`src/rtl/reg_file.sv`:
```
`default_nettype none
// ============================================================================
// Module   : reg_file
// Purpose  : 32x64 register file, two combinational read ports, one write port,
//            entry ZERO_REG hardwired to zero. Optional write-to-read bypass is
//            enabled by defining REG_FILE_WRITE_BYPASS_EN.
// Revision : 1.0 - initial release
// ============================================================================
module reg_file #(
    parameter int DATA_WIDTH = 64,
    parameter int ADDR_WIDTH = 5,
    parameter int ZERO_REG   = 31
) (
    input  logic                  clk,
    input  logic                  rst_n,
    input  logic [ADDR_WIDTH-1:0] read_reg1,
    input  logic [ADDR_WIDTH-1:0] read_reg2,
    input  logic [ADDR_WIDTH-1:0] write_reg,
    input  logic [DATA_WIDTH-1:0] write_data,
    input  logic                  reg_write,
    output logic [DATA_WIDTH-1:0] read_data1,
    output logic [DATA_WIDTH-1:0] read_data2
);

    localparam int                  c_DEPTH    = 2 ** ADDR_WIDTH;
    localparam logic [ADDR_WIDTH-1:0] c_ZERO_IDX = ADDR_WIDTH'(ZERO_REG);

    logic [DATA_WIDTH-1:0] r_regs [c_DEPTH];
    logic                  w_wr_en;
    logic [DATA_WIDTH-1:0] w_rd1;
    logic [DATA_WIDTH-1:0] w_rd2;

    // The zero entry is never written, so it stays at its reset value.
    assign w_wr_en = reg_write && (write_reg != c_ZERO_IDX);

    always_ff @(posedge clk or negedge rst_n) begin
        if (!rst_n) begin
            for (int i = 0; i < c_DEPTH; i++) begin
                r_regs[i] <= '0;
            end
        end else if (w_wr_en) begin
            r_regs[write_reg] <= write_data;
        end
    end

    always_comb begin
        w_rd1 = '0;
        w_rd2 = '0;
        if (read_reg1 != c_ZERO_IDX) begin
            w_rd1 = r_regs[read_reg1];
`ifdef REG_FILE_WRITE_BYPASS_EN
            if (w_wr_en && rst_n && (read_reg1 == write_reg)) begin
                w_rd1 = write_data;
            end
`endif
        end
        if (read_reg2 != c_ZERO_IDX) begin
            w_rd2 = r_regs[read_reg2];
`ifdef REG_FILE_WRITE_BYPASS_EN
            if (w_wr_en && rst_n && (read_reg2 == write_reg)) begin
                w_rd2 = write_data;
            end
`endif
        end
    end

    assign read_data1 = w_rd1;
    assign read_data2 = w_rd2;

endmodule
`default_nettype wire
```
`config.mk`:
```
export PLATFORM = ihp-sg13g2
export DESIGN_NAME = reg_file
export DESIGN_NICKNAME = d
export VERILOG_FILES = /design/src/rtl/reg_file.sv
export SDC_FILE = /design/constraint.sdc
export NUM_CORES = 2
export LEC_CHECK = 0
export BUFFER_PORTS_ARGS = -buffer_cell sg13g2_buf_2
export CAP_MARGIN = 20
export CORE_AREA = 22 22 669 802
export CTS_CLUSTER_SIZE = 7
export DETAILED_ROUTE_END_ITERATION = 16
export DIE_AREA = 0 0 691 824
export GPL_TIMING_DRIVEN = 1
export SETUP_SLACK_MARGIN = 0.05
export SLEW_MARGIN = 10
export SYNTH_ARGS = -nofsm -noshare
export SYNTH_HDL_FRONTEND = slang
export SYNTH_SLANG_ARGS = --single-unit
```
`constraint.sdc`:
```
create_clock -name clk -period 1.1 [get_ports clk]
set_input_delay 0.11 -clock clk [delete_from_list [all_inputs] [get_ports clk]]
set_output_delay 0.11 -clock clk [all_outputs]
set_load 0.005 [all_outputs]
```
==> metrics <==
htree depth=6; crit path max fanout=2; FF-to-FF Start=r_regs[683]$_DFFE_PN0P_; DRC errors left=0; Core Util, Final=0.496; relative slew slack=0.839; DRT Pass-1 Iters=5; Avg Inst Size Synth=26.3 um2; total CTS buffers=357; Placer Congestion=0.497; clk root buf=buf_16; Worst Setup End Kind=output port; kind of critical path=register to output port; Final Hold Viols=0; first-pass GRT wire length=758000 um; Mapped Cells=7610; WL final=546000 um; Slew @ Worst Pin=0.403 ns; Pwr per Cell Area=944 nW/um2; Finish-stage setup viols=128; Worst VDD drop=26900 uV; register with the most flip-flops=r_regs; Total GRT Usage=0.119; post-DP HPWL=416000 um; top flop regs=r_regs x1984; minimum clock period=1.82 ns; Pint=0.190 W; failing checks=negative setup slack; die area=569000 um2; # port buffers=209; dominant cell by count in the synthesized netlist=mux2_1; Top cell by count, worst path=buf_2; CTS tree=done; vias in the first global route=80965; Worst Reg-to-Reg Cells=9; share of cells above drive strength 1=0.283; total gr overflow=0; Gate power share=0.148; Reg clk slew, reported paths=0.02 ns; Synth area leaders=dfrbpq_1 (49%), mux2_1 (21%), mux4_1 (16%), buf_8 (3.2%), buf_4 (1.5%); dpl cell area=226000 um2; CP peak stage delay=0.32 ns; # IOs=210; Clock Sinks=1984; Synth Warn #=1; DRC marker count from the first detailed-route iteration=5497; # diodes=0; Well Taps=0; wl on Metal2=280000 um; internal reg-to-reg setup slack=0.15 ns; Worst Path Buf+Inv=2; Die Wd=691 um; RSZ-0062 raised after global routing=true; Synth cell types=31; final slew viol count=0; initial antenna violation count=12; Sw Pwr=0.0454 W; sequential share of power=0.525; max cap viols=0; Leakage=18400 nW; fmax=549 MHz; Die Height=824 um; Core Area=503000 um2; main flop type after synthesis=dfrbpq_1; sw frac=0.193; Vias/cell=7.74; most frequent cells after synthesis=mux2_1 (2329), dfrbpq_1 (1984), mux4_1 (842); capture point of the worst reg-to-reg path=r_regs[683]$_DFFE_PN0P_; Area growth syn-to-layout=24.8%; setup ws final=-0.723 ns; worst-skew pair later-pin latency=0.44 ns; Clock power frac=0.327; via count=79098; share of the synthesized area in the top cell type=0.485; critical path, cell by cell=nor2b_2 -> a21oi_1 -> mux4_1 -> mux2_1 -> a221oi_1 -> buf_2 -> buf_2; Initial Util=0.398; Post-Syn Nets=7692; Worst path slowest cell=a221oi_1; register bit count reported by yosys=1984; Top delay family on crit path=multiplexers; Hold WC Path Type=input pin to asynchronous set/reset pin; DR WL/cell=53.4 um; Metal3 routed WL=240000 um; Syn Std Cell Area=200000 um2; max-fanout violation count=0; post-route cell area=250000 um2; CTS Buffer Depth=4; top cell type by total area after synthesis=dfrbpq_1; Critical Path RT=0.99 ns; Clock Skew=0 ns; Std-Cell Rows=206; Final nets=10271; Detail Route Antenna Nets=0; CP Launch Type=register; largest net degree at the start of global routing=9; Metal4 wire length=24900 um; register area share after synthesis=0.485; period utilization=1.66; CP arrival=1.71 ns; max FFs per register=1984; status=finished, violations left
## layout make-up
cell class                      count  area, um2
Clock inverter                      1       10.9
Multi-Input combinational cell   4672      88900
Timing Repair Buffer             3153      44800
Clock buffer                      393      17800
Inverter                           21        134
Fill cell                       25860     254000
Sequential cell                  1984      98200
## repair_timing
item                                    in CTS  in global routing
endpoints found under the hold margin     1760                  3
hold buffers                                65                  1
resized for setup                          632                272
endpoints found under the setup margin     128                129
pin swaps                                  227                170
setup buffers                              208                 79
## cell usage in the layout, fill, tap and decap left out, types with 3 or more instances in the layout
cell type / instances
a21o_1: 8
a21o_2: 4
a21oi_1: 103
a21oi_2: 35
a221oi_1: 96
a22oi_1: 178
and2_1: 42
buf_1: 1325
buf_16: 593
buf_2: 658
buf_4: 253
buf_8: 651
dfrbpq_1: 1414
dfrbpq_2: 570
dlygate4sd3_1: 66
inv_1: 14
inv_2: 5
inv_4: 3
mux2_1: 2324
mux2_2: 5
mux4_1: 842
nand2_1: 191
nand2_2: 38
nand2b_1: 163
nand3_1: 75
nand3b_1: 4
nand4_1: 18
nor2_1: 107
nor2_2: 38
nor2b_1: 35
nor2b_2: 30
nor3_1: 12
nor3_2: 7
nor4_1: 4
nor4_2: 5
o21ai_1: 288
or2_1: 16
## cell families after synthesis
kind of cell | share of synthesized area
flip-flops | 0.485
multiplexers | 0.371
buffers and inverters | 0.0736
AO/OA/AOI/OAI | 0.0367
AND/OR/NAND/NOR | 0.0332
## worst reg2reg max path: stages (launching register included)
cell and delay [ns]:
dfrbpq_2 0.18, buf_2 0.08, buf_1 0.07, buf_1 0.06, buf_1 0.06, buf_1 0.07
buf_1 0.07, buf_1 0.07, buf_1 0.07, mux2_1 0.11
## metrics by stage
stage / total power [W] / setup slack [ns] / std cells / setup TNS, ns / hold WS (ns)
2_1_floorplan: 0.142 / 0.0142 / 7610 / 0 / 0.207
3_3_place_gp: 0.154 / -0.822 / 9471 / -345.56 / 0.314
3_5_place_dp: 0.156 / -0.961 / 9483 / -403.82 / 0.314
4_1_cts: 0.234 / -0.850 / 10147 / -75.13 / 0.00340
5_1_grt: 0.241 / -0.931 / 10224 / -84.03 / 0.00676
6_report: 0.236 / -0.723 / 10224 / -58.13 / 0.132
## power by group through the flow
stage / clock [W] / sequential (W) / combinational [W]
after floorplan: 0 / 0.121 / 0.0215
after global placement: 0 / 0.123 / 0.0317
after detailed placement: 0 / 0.123 / 0.0322
after CTS: 0.0764 / 0.123 / 0.0340
after global routing: 0.0793 / 0.125 / 0.0370
final: 0.0770 / 0.124 / 0.0349
## worst max path at each step
stage,startpoint,to,slack [ns],cells past startpoint
after floorplan,reg_write,r_regs[1940]$_DFFE_PN0P_,0.01,10
final,r_regs[452]$_DFFE_PN0P_,read_data1[4],-0.72,7
after global routing,r_regs[452]$_DFFE_PN0P_,read_data1[4],-0.93,7
after detailed placement,read_reg2[1],read_data2[42],-0.96,11
after CTS,r_regs[681]$_DFFE_PN0P_,read_data1[41],-0.85,6
after global placement,read_reg1[1],read_data1[12],-0.82,10
## per-layer routing
metal   up-vias  GRT usage  part of all wire
Metal1    36567          -                 -
Metal2    39754      0.287              0.51
Metal3     2719      0.189              0.44
Metal4       58    0.00683             0.046
Metal5        -   0.000124            0.0014
Note: power is estimated with default switching activity, not from simulation.
